**src/rtl/cache_ctrl.sv**
```systemverilog
// cache_ctrl: sequences CPU requests against a single-cycle registered cache
// stage and a handshaked backing memory. Reads look up the cache and fall back
// to memory on a miss (filling the cache); writes go to the cache and then
// through to memory; flush clears the cache and the hit/miss statistics.
//
// Ports:
//   clk, reset              clock, asynchronous active-low reset
//   cpu_req/op/tag/wdata    CPU request (accepted only while cpu_ready=1)
//   cpu_ready               high only while idle
//   cpu_valid/rdata/hit     one-cycle completion pulse with read data and hit flag
//   cache_vector            {opcode,tag,data} command to the cache stage
//   cache_enable            active-low cache strobe
//   cache_data, cache_hit   registered cache result (1-cycle latency)
//   mem_req/we/addr/wdata   backing-memory request
//   mem_rdata, mem_ack      backing-memory response
//   hit_count, miss_count   saturating read statistics
module cache_ctrl #(
    parameter int TAG_WIDTH    = 4,
    parameter int DATA_WIDTH   = 8,
    parameter int OPCODE_WIDTH = 2
) (
    input  logic                                       clk,
    input  logic                                       reset,
    input  logic                                       cpu_req,
    input  logic [1:0]                                 cpu_op,
    input  logic [TAG_WIDTH-1:0]                       cpu_tag,
    input  logic [DATA_WIDTH-1:0]                      cpu_wdata,
    output logic                                       cpu_ready,
    output logic                                       cpu_valid,
    output logic [DATA_WIDTH-1:0]                      cpu_rdata,
    output logic                                       cpu_hit,
    output logic [OPCODE_WIDTH+TAG_WIDTH+DATA_WIDTH-1:0] cache_vector,
    output logic                                       cache_enable,
    input  logic [DATA_WIDTH-1:0]                      cache_data,
    input  logic                                       cache_hit,
    output logic                                       mem_req,
    output logic                                       mem_we,
    output logic [TAG_WIDTH-1:0]                       mem_addr,
    output logic [DATA_WIDTH-1:0]                      mem_wdata,
    input  logic [DATA_WIDTH-1:0]                      mem_rdata,
    input  logic                                       mem_ack,
    output logic [15:0]                                hit_count,
    output logic [15:0]                                miss_count
);

    localparam int LINE_WIDTH = OPCODE_WIDTH + TAG_WIDTH + DATA_WIDTH;

    localparam logic [1:0] CPU_FLUSH = 2'b00;
    localparam logic [1:0] CPU_READ  = 2'b01;
    localparam logic [1:0] CPU_WRITE = 2'b10;

    localparam logic [OPCODE_WIDTH-1:0] CACHE_FLUSH = OPCODE_WIDTH'(0);
    localparam logic [OPCODE_WIDTH-1:0] CACHE_READ  = OPCODE_WIDTH'(1);
    localparam logic [OPCODE_WIDTH-1:0] CACHE_WRITE = OPCODE_WIDTH'(2);

    typedef enum logic [3:0] {
        IDLE, LOOKUP, CHECK, MEM_RD, FILL, WR_CACHE, WR_MEM, FLUSH, RESP
    } state_t;

    state_t                 state_q, state_d;
    logic [TAG_WIDTH-1:0]   tag_q;
    logic [DATA_WIDTH-1:0]  wdata_q;
    logic [DATA_WIDTH-1:0]  fill_q;

    // Statistics stick at all-ones instead of wrapping back to zero.
    function automatic logic [15:0] sat_inc(input logic [15:0] v);
        return (v == 16'hFFFF) ? v : v + 16'd1;
    endfunction

    // Next state and all command outputs decode from the current state, so an
    // asynchronous reset silences the cache and memory ports immediately.
    always_comb begin
        state_d      = state_q;
        cpu_ready    = 1'b0;
        cpu_valid    = 1'b0;
        cache_enable = 1'b1;
        cache_vector = '0;
        mem_req      = 1'b0;
        mem_we       = 1'b0;
        mem_addr     = '0;
        mem_wdata    = '0;
        case (state_q)
            IDLE: begin
                cpu_ready = 1'b1;
                if (cpu_req) begin
                    case (cpu_op)
                        CPU_READ:  state_d = LOOKUP;
                        CPU_WRITE: state_d = WR_CACHE;
                        CPU_FLUSH: state_d = FLUSH;
                        default:   state_d = RESP;
                    endcase
                end
            end
            LOOKUP: begin
                cache_enable = 1'b0;
                cache_vector = {CACHE_READ, tag_q, {DATA_WIDTH{1'b0}}};
                state_d      = CHECK;
            end
            CHECK: state_d = cache_hit ? RESP : MEM_RD;
            MEM_RD: begin
                mem_req  = 1'b1;
                mem_addr = tag_q;
                if (mem_ack) state_d = FILL;
            end
            FILL: begin
                cache_enable = 1'b0;
                cache_vector = {CACHE_WRITE, tag_q, fill_q};
                state_d      = RESP;
            end
            WR_CACHE: begin
                cache_enable = 1'b0;
                cache_vector = {CACHE_WRITE, tag_q, wdata_q};
                state_d      = WR_MEM;
            end
            WR_MEM: begin
                mem_req   = 1'b1;
                mem_we    = 1'b1;
                mem_addr  = tag_q;
                mem_wdata = wdata_q;
                if (mem_ack) state_d = RESP;
            end
            FLUSH: begin
                cache_enable = 1'b0;
                cache_vector = {CACHE_FLUSH, {TAG_WIDTH{1'b0}}, {DATA_WIDTH{1'b0}}};
                state_d      = RESP;
            end
            RESP: begin
                cpu_valid = 1'b1;
                state_d   = IDLE;
            end
            default: state_d = IDLE;
        endcase
    end

    always_ff @(posedge clk or negedge reset) begin
        if (!reset) begin
            state_q    <= IDLE;
            tag_q      <= '0;
            wdata_q    <= '0;
            fill_q     <= '0;
            cpu_rdata  <= '0;
            cpu_hit    <= 1'b0;
            hit_count  <= '0;
            miss_count <= '0;
        end else begin
            state_q <= state_d;
            case (state_q)
                IDLE: begin
                    if (cpu_req) begin
                        tag_q     <= cpu_tag;
                        wdata_q   <= cpu_wdata;
                        // Everything except a read hit or fill reports zero data, no hit.
                        cpu_rdata <= '0;
                        cpu_hit   <= 1'b0;
                    end
                end
                CHECK: begin
                    if (cache_hit) begin
                        cpu_rdata <= cache_data;
                        cpu_hit   <= 1'b1;
                        hit_count <= sat_inc(hit_count);
                    end else begin
                        miss_count <= sat_inc(miss_count);
                    end
                end
                MEM_RD: if (mem_ack) fill_q <= mem_rdata;
                FILL: begin
                    cpu_rdata <= fill_q;
                    cpu_hit   <= 1'b0;
                end
                FLUSH: begin
                    hit_count  <= '0;
                    miss_count <= '0;
                end
                default: ;
            endcase
        end
    end

endmodule
```
**config.mk**
```make
export PLATFORM = asap7
export DESIGN_NAME = cache_ctrl
export DESIGN_NICKNAME = d
export VERILOG_FILES = /design/src/rtl/cache_ctrl.sv
export SDC_FILE = /design/constraint.sdc
export NUM_CORES = 1
export LEC_CHECK = 0
export BUFFER_PORTS_ARGS = -buffer_cell BUFx2_ASAP7_75t_R
export CORE_AREA = 1.5 1.5 12.9 13.1
export CORNER = TC
export CTS_CLUSTER_DIAMETER = 8
export DETAILED_ROUTE_END_ITERATION = 10
export DIE_AREA = 0 0 14.4 14.6
export PLACE_DENSITY = 0.67
export SLEW_MARGIN = 10
export SYNTH_ARGS = -nofsm -noshare
export SYNTH_HDL_FRONTEND = slang
export SYNTH_SLANG_ARGS = --single-unit
export TNS_END_PERCENT = 1
```
**constraint.sdc**
```tcl
# times in ps, capacitances in fF
create_clock -name clk -period 810 [get_ports clk]
set_clock_uncertainty 10 [all_clocks]
set_input_delay 40.5 -clock clk [delete_from_list [all_inputs] [get_ports clk]]
set_output_delay 40.5 -clock clk [all_outputs]
set_load 3 [all_outputs]
```
==> reports/metrics.yaml, run 1 <==
status: "finished, violations left"
violations: "negative hold slack"
rows: 42
die-area_um2: 210
die_w_um: 14.4
setup_viol: 0
ys_ff_latch: 65
synth_most_common_cell: "DFFASRHQNx1"
period_needed_ps: 453
hold_ws_ps: -0.0818
path_clk_slew_ps: 23
critPathMaxFanout: 22
via_count: 4788
coreArea_um2: 129
worst_pin_slew_ps: 241
leakagePower_nw: 52.1
grt_pass1_vias: 4377
dp_hpwl_um: 1000
ys_warn_count: 1
ios: 107
antenna_cells: 0
rsz0062_at_grt: "false"
synth.yosys.seq_area_share: 0.431
ff2ff_setup_slack_ps: 379
dieHeight_um: 14.6
dp.cells: 659
synth_cell_types: 32
syn_area_per_cell_um2: 0.133
syn2layout_area_growth_pct: 27.0
reg2reg_depth: 5
layoutNonFillerInstCount: 709
cts_root_buf: "BUFx4"
r2r_end: "miss_count[8]"
crit_type: "flop to output pin"
post_drt_via_cell_ratio: 6.75
min_path_type: "input pin to async pin"
hold_viol_final: 1
clock_latency_ps: 63
cts_max_path_buffers: 2
yosysTopAreaCellShare: 0.431
cap_violations: 0
ys_top_cells_by_count: "DFFASRHQNx1 (65), INVx1 (62), NOR2x1 (51)"
io_buffers: 106
maxSlewViolCount: 0
cts_tree: "built"
numCtsBuffers: 9
cp-start-kind: "flop"
overflow: 0
grtUsageTotal: 0.0784
critPathArrivalTime_ps: 402
first_iter_violations: 143
grt_max_degree: 66
fmax_mhz: 2210
place_congestion: 0.561
cts_sinks: 65
synthCells: 429
nets: 655
drive_gt1_frac: 0.350
synthesis.area_um2: 57.1
wire_per_inst_um: 1.93
htree_num_levels: 3
ys.flop_type: "DFFASRHQNx1"
tns_ps: 0
endpoint_kind: "output pin"
critPathRequiredTime_ps: 760
synth_area_leaders: "DFFASRHQNx1 (43%), NOR2x1 (7.8%), INVx1 (4.7%)"
grt_pass1_wl_um: 2150
yosysTopAreaCell: "DFFASRHQNx1"
fill_cells: 767
power_density_nw_per_um2: 6810
first_pass_iters: 4
drc_errors: 0
period_share: 0.559
crit_start: "state_q[0]"
start_util: 0.444
slew_headroom: 0.246
drtAntennaViolNets: 0
postCtsSetupRepairBufs: 0
r2r_start: "state_q[0]"
async_flop_share: 1.00
peakVddDrop_mv: 2.28
wirelength_um: 1370
cells in the final DEF (no fill, tap or decap), types with 4 or more instances in the layout:
master / synthesis / layout
OR3x1: 23 / 23
AND2x2: 8 / 8
OAI21x1: 17 / 17
AOI21x1: 7 / 7
OR5x1: 5 / 5
OR4x1: 17 / 17
BUFx4: 0 / 9
TIEHIx1: 1 / 65
OA21x2: 25 / 25
NOR2x1: 51 / 51
AND4x1: 4 / 4
INVx1: 62 / 62
AO21x1: 28 / 28
NAND2x1: 23 / 23
AND3x1: 16 / 16
OA211x2: 12 / 12
BUFx2: 23 / 141
DFFASRHQNx1: 65 / 65
OR2x2: 8 / 8
AO221x1: 8 / 8
AO32x1: 8 / 8
final cells by class:
type,instances,area (µm²),share of cell area
multi-input combinational,276,27.7,0.383
sequential,65,24.6,0.340
timing repair buffer,141,10.3,0.142
tie,65,2.84,0.0392
inverter,62,2.71,0.0374
tap,84,2.45,0.0338
clock buffer,13,1.57,0.0217
clock inverter,3,0.248,0.00342
cells by family (layout without fill, tap and decap cells):
group | after synthesis | count (layout) | share of synthesized area
and+or+nand+nor | 160 | 160 | 0.257
AOI/OAI and AO/OA | 114 | 114 | 0.223
buffers and inverters | 87 | 219 | 0.0820
DFF | 65 | 65 | 0.431
xor gates and xnor gates | 2 | 2 | 0.00562
other | 1 | 65 | 0.000766
per-stage QoR:
stage          instance area [µm²]  hold slack [ps]  utilization  setup WS (ps)  power, mW
2_1_floorplan                 59.9             9.34            -            490      0.370
3_3_place_gp                  68.2             46.7        0.530            389      0.419
3_5_place_dp                  68.2             47.2        0.530            382      0.421
4_1_cts                       72.1             1.10        0.561            361      0.495
5_1_grt                       72.5            0.163        0.564            343      0.513
6_report                      72.5          -0.0818        0.564            357      0.494
power breakdown:
group / internal (mW) / switching (mW) / leakage, nW
Clock: 0.0371 / 0.0354 / 2.28
Sequential: 0.138 / 0.0498 / 11.2
Combinational: 0.106 / 0.127 / 38.7
how the worst max path moves through the flow:
stage,end,slack [ps]
6_report,mem_we,357
5_1_grt,mem_wdata[5],343
4_1_cts,mem_wdata[0],361
3_5_place_dp,miss_count[8],382
3_3_place_gp,miss_count[8],389
2_1_floorplan,hit_count[7],490
critical path: stages, from the launching register on:
cell and delay [ps]:
DFFASRHQNx1 103, INVx1 95, OR3x1 87, INVx1 21
BUFx2 28
flip-flops by register name, indices dropped and copies added (netlist names):
signal / cells
cpu_rdata: 8
hit_count: 16
fill_q: 8
tag_q: 4
cpu_hit: 1
state_q: 4
miss_count: 16
wdata_q: 8
metal layers:
metal / wire (µm) / track usage
M2: 497 / 0.166
M3: 660 / 0.156
M4: 165 / 0.0400
M5: 47 / 0.0217
M6: 0 / 0
M7: 0 / 0
repair_timing:
item                                   4_1_cts  5_1_grt
endpoints found under the hold margin       29        5
hold buffers                                29        5
resized for setup                            0        0
(Power assumes the default switching activity.)
==> run 2: changes to the inputs <==
Clock period 810 ps to 450 ps, I/O delays scaled along.
==> run 2 against run 1 <==
  * The flow now finishes without violations
  * First-iteration DRC count fell by 41%
  * Via count rose by 2.9%
  * Clock-buffer cell count rose by 1
  * Combinational power rose by 88%
  * Core utilization rose by 2.1 points
==> reports/metrics.yaml, run 2 (synthesis gave the netlist of run 1 again) <==
critPathMaxFanout: 14
maxSlewViolCount: 0
htree_num_levels: 3
dp_hpwl_um: 1030
wire_per_inst_um: 1.93
cts_root_buf: "BUFx4"
cts_tree: "built"
postLayoutCoreUtil: 0.585
ios: 107
worst_pin_slew_ps: 152
reg_top3: "hit_count: 16 flops, miss_count: 16 flops"
wirelength_um: 1440
rsz0062_at_grt: "false"
start_util: 0.444
crit_chain: "INVx1 > NAND2x1 > OR3x1 > NOR2x1 > BUFx2"
grt_pass1_wl_um: 2310
cap_violations: 0
mostFrequentLayoutCell: "BUFx2"
grtUsageTotal: 0.0842
maxUsedRoutingLayer: "M5"
cts_resized: 0
wl_m2_um: 517
die_w_um: 14.4
rows: 42
power_density_nw_per_um2: 12000
critPathTopFamily: "simple AND/OR/NAND/NOR gates"
peakVddDrop_mv: 4.27
endpoint_kind: "output pin"
cts_max_path_buffers: 2
layout_common_cells: "BUFx2 (173), DFFASRHQNx1 (65), TIEHIx1 (65)"
slew_headroom: 0.524
leakagePower_nw: 54.9
die-area_um2: 210
critPathArrivalTime_ps: 368
tns_ps: 0
via_count: 4925
numCtsBuffers: 9
first_pass_iters: 4
status: "complete, no violations"
period_share: 0.890
coreArea_um2: 129
dr_wl_m4_um: 155
clock_latency_ps: 63
drtAntennaViolNets: 0
overflow: 0
antenna_cells: 0
dieHeight_um: 14.6
setup_viol: 0
grt_max_degree: 32
route.m3.wl_um: 719
first_iter_violations: 85
place_congestion: 0.565
drc_errors: 0
crit_type: "flop to output pin"
cp_slowest_cell: "DFFASRHQNx1"
io_buffers: 106
min_path_type: "input pin to flop"
drive_gt1_frac: 0.385
hold_viol_final: 0
worst-path-buf-inv: 2
nets: 691
syn2layout_area_growth_pct: 31.6
cts_sinks: 65
post_drt_via_cell_ratio: 6.62
critPathMaxStageDelay_ps: 101
grt_pass1_vias: 4694
period_needed_ps: 400
path_clk_slew_ps: 21
critPathRequiredTime_ps: 418
cp-start-kind: "flop"
fmax_mhz: 2500
## run 2: changes by cell type in the layout (fill, tap and decap cells not counted)
cell / previous run / this run
BUFx3: 1 / 5
BUFx10: 2 / 1
BUFx8: 1 / 3
INVx4: 2 / 1
INVx3: 1 / 0
BUFx2: 141 / 173
## run 2: layout make-up
type                            count  area [µm²]
Clock buffer                       14        1.72
Clock inverter                      1      0.0875
Fill cell                         692        53.4
Inverter                           62        2.71
Multi-Input combinational cell    276        27.7
Sequential cell                    65        24.6
Tap cell                           84        2.45
Tie cell                           65        2.84
Timing Repair Buffer              177        13.0
## run 2: metrics by stage
| step | setup WS, ps | instance area, µm² | std cells | total power [mW] | hold slack [ps] |
|---|---|---|---|---|---|
| after global placement | 98.0 | 68.6 | 663 | 0.758 | 37.1 |
| after detailed placement | 93.6 | 68.6 | 663 | 0.762 | 37.3 |
| after global routing | 35.3 | 75.2 | 744 | 0.939 | 0.461 |
| final | 49.5 | 75.2 | 744 | 0.903 | 3.52 |
| after CTS | 53.4 | 75.0 | 742 | 0.904 | 0.594 |
| after floorplan | 130 | 59.9 | 493 | 0.666 | -8.66 |
## run 2: tightest hold or removal path, stage by stage
cell and delay [ps]:
BUFx2 15, BUFx2 17, BUFx2 17, AO21x1 19
## run 2: where the power goes
| group | leakage (nW) | switching [mW] | total [mW] | internal [mW] |
|---|---|---|---|---|
| registers | 11.2 | 0.0847 | 0.333 | 0.249 |
| clock network | 2.27 | 0.0605 | 0.131 | 0.0704 |
| logic | 41.4 | 0.239 | 0.439 | 0.199 |
| total | 54.9 | 0.385 | 0.903 | 0.518 |
## run 2: final timing paths
kind | startpoint | to | slack, ps | cells after the start
setup / recovery | state_q[1] | mem_wdata[2] | 50 | 5
hold / removal | cpu_wdata[6] | wdata_q[6] | 4 | 4
setup reg to reg | hit_count[0] | hit_count[2] | 91 | 5
hold reg to reg | cpu_hit | cpu_hit | 47 | 1
max in group asynchronous | reset | hit_count[14] | 324 | 4
min in group asynchronous | reset | state_q[0] | 6 | 3
## run 2: per-layer routing
metal	vias up	GRT usage
M4	59	0.0352
M5	0	0.0257
M1	1865	-
M3	292	0.172
M6	0	0
M7	-	0
M2	2709	0.178
## run 2: repair_timing
item / CTS / global route
endpoints found under the setup margin: 0 / 0
setup buffers: 0 / 0
hold buffers: 64 / 2
endpoints found under the hold margin: 71 / 2
==> run 3: changes to the inputs <==
Clock period 450 ps to 440 ps, I/O delays scaled along.
==> run 3 against run 2 <==
  * Worst setup slack got worse by 11 ps
  * Cell count grew 0.94%
  * Sequential share of layout area fell by 0.13 points
  * Final area up 0.39%
  * First-iteration DRC count increased by 76%
  * Highest routed layer unchanged
==> reports/metrics.yaml, run 3 (synthesis gave the netlist of run 1 again) <==
layout_common_cells: "BUFx2 (181), DFFASRHQNx1 (65), TIEHIx1 (65)"
path_clk_slew_ps: 20
reg_top3: "hit_count: 16 flops, miss_count: 16 flops"
cts_root_buf: "BUFx4"
power_density_nw_per_um2: 12100
fill_cells: 750
worst_pin_slew_ps: 211
endpoint_kind: "output pin"
combPwrFrac: 0.491
layoutNonFillerInstCount: 751
fmax_mhz: 2490
critPathMaxStageDelay_ps: 90
antenna_cells: 0
cp_slowest_cell: "DFFASRHQNx1"
numCtsBuffers: 9
die_w_um: 14.4
worst-path-buf-inv: 3
overflow: 0
postLayoutCoreUtil: 0.587
drtAntennaViolNets: 0
htree_num_levels: 3
cp-start-kind: "flop"
post_drt_via_cell_ratio: 6.61
finalPower_mw: 0.911
leakagePower_nw: 55.0
critPathArrivalTime_ps: 370
first_iter_violations: 150
cap_violations: 0
grt_pass1_vias: 4676
mostFrequentLayoutCell: "BUFx2"
start_util: 0.444
period_needed_ps: 401
dp.cells: 663
place_congestion: 0.557
cts_hold_buf: 64
critPathTopFamily: "buffers and inverters"
min_from: "cpu_tag[2]"
setup_viol: 0
wirelength_um: 1430
rsz0062_at_grt: "false"
whs_path_depth: 4
p_switching_mw: 0.392
cts_tree: "built"
clock_latency_ps: 62
postCtsSetupRepairBufs: 0
syn2layout_area_growth_pct: 32.1
hold_viol_final: 0
setup_slack_ps: 38.5
drive_gt1_frac: 0.391
peakVddDrop_mv: 4.28
grtUsageTotal: 0.0830
power_frac_seq: 0.376
cts_resized: 0
crit_chain: "INVx1 > OR4x1 > BUFx3 > AND2x2 > BUFx2"
post-place-ws_ps: 82.9
cts_max_path_buffers: 2
dp_hpwl_um: 1020
first_pass_iters: 4
clockPowerShare: 0.134
switching_share: 0.430
via_count: 4967
slew_headroom: 0.340
crit_type: "flop to output pin"
dieHeight_um: 14.6
io_buffers: 106
min_path_type: "input pin to flop"
die-area_um2: 210
drc_errors: 0
period_share: 0.912
r2r_start: "hit_count[0]"
ios: 107
p_int_mw: 0.519
ff2ff_setup_slack_ps: 79
r2r_end: "hit_count[5]"
hold_end: "tag_q[2]"
grt_max_degree: 44
status: "complete, no violations"
tns_ps: 0
wire_per_inst_um: 1.90
cts_sinks: 65
nets: 698
reg2reg_depth: 5
maxSlewViolCount: 0
grt_pass1_wl_um: 2280
critPathRequiredTime_ps: 408
coreArea_um2: 129
critPathMaxFanout: 14
rows: 42
[run 3: how the worst max path moves through the flow]
stage	start	endpoint	cells past startpoint
5_1_grt	state_q[3]	cache_enable	5
2_1_floorplan	hit_count[0]	hit_count[7]	7
6_report	state_q[3]	cache_enable	5
3_3_place_gp	hit_count[0]	hit_count[2]	5
3_5_place_dp	hit_count[0]	hit_count[2]	5
4_1_cts	state_q[3]	cache_enable	5
[run 3: metrics by stage]
step	area, µm²	hold slack [ps]
2_1_floorplan	59.9	-9.16
3_3_place_gp	68.6	36.6
3_5_place_dp	68.6	36.7
4_1_cts	74.8	0.179
5_1_grt	75.5	0.197
6_report	75.5	4.39
[run 3: layout make-up]
cell class / instances / area, µm² / area share
flip-flops and latches: 65 / 24.6 / 0.327
clock inverters: 2 / 0.146 / 0.00193
well taps: 84 / 2.45 / 0.0325
clock buffers: 13 / 1.44 / 0.0191
multi-input cells: 276 / 27.7 / 0.368
tie cells: 65 / 2.84 / 0.0377
repair buffers: 184 / 13.5 / 0.179
inverters: 62 / 2.71 / 0.0359
[run 3: worst min-delay path: stages]
cell and delay, ps:
BUFx2 15, BUFx2 17, BUFx2 17, AO21x1 20
[run 3: layer usage]
| metal | track usage | wire (µm) | vias up | share of wire |
|---|---|---|---|---|
| M1 | - | - | 1879 | - |
| M2 | 0.174 | 512 | 2701 | 0.36 |
| M5 | 0.0266 | 46 | 0 | 0.032 |
| M3 | 0.165 | 695 | 326 | 0.49 |
| M6 | 0 | 0 | 0 | 0 |
| M4 | 0.0395 | 173 | 61 | 0.12 |
| M7 | 0 | 0 | - | 0 |
[run 3: power by group through the flow]
stage / Combinational (mW) / Clock (mW) / Sequential [mW]
after floorplan: 0.355 / 0 / 0.326
after global placement: 0.430 / 0 / 0.345
after detailed placement: 0.433 / 0 / 0.347
after CTS: 0.447 / 0.122 / 0.342
after global routing: 0.470 / 0.129 / 0.349
final: 0.447 / 0.122 / 0.342
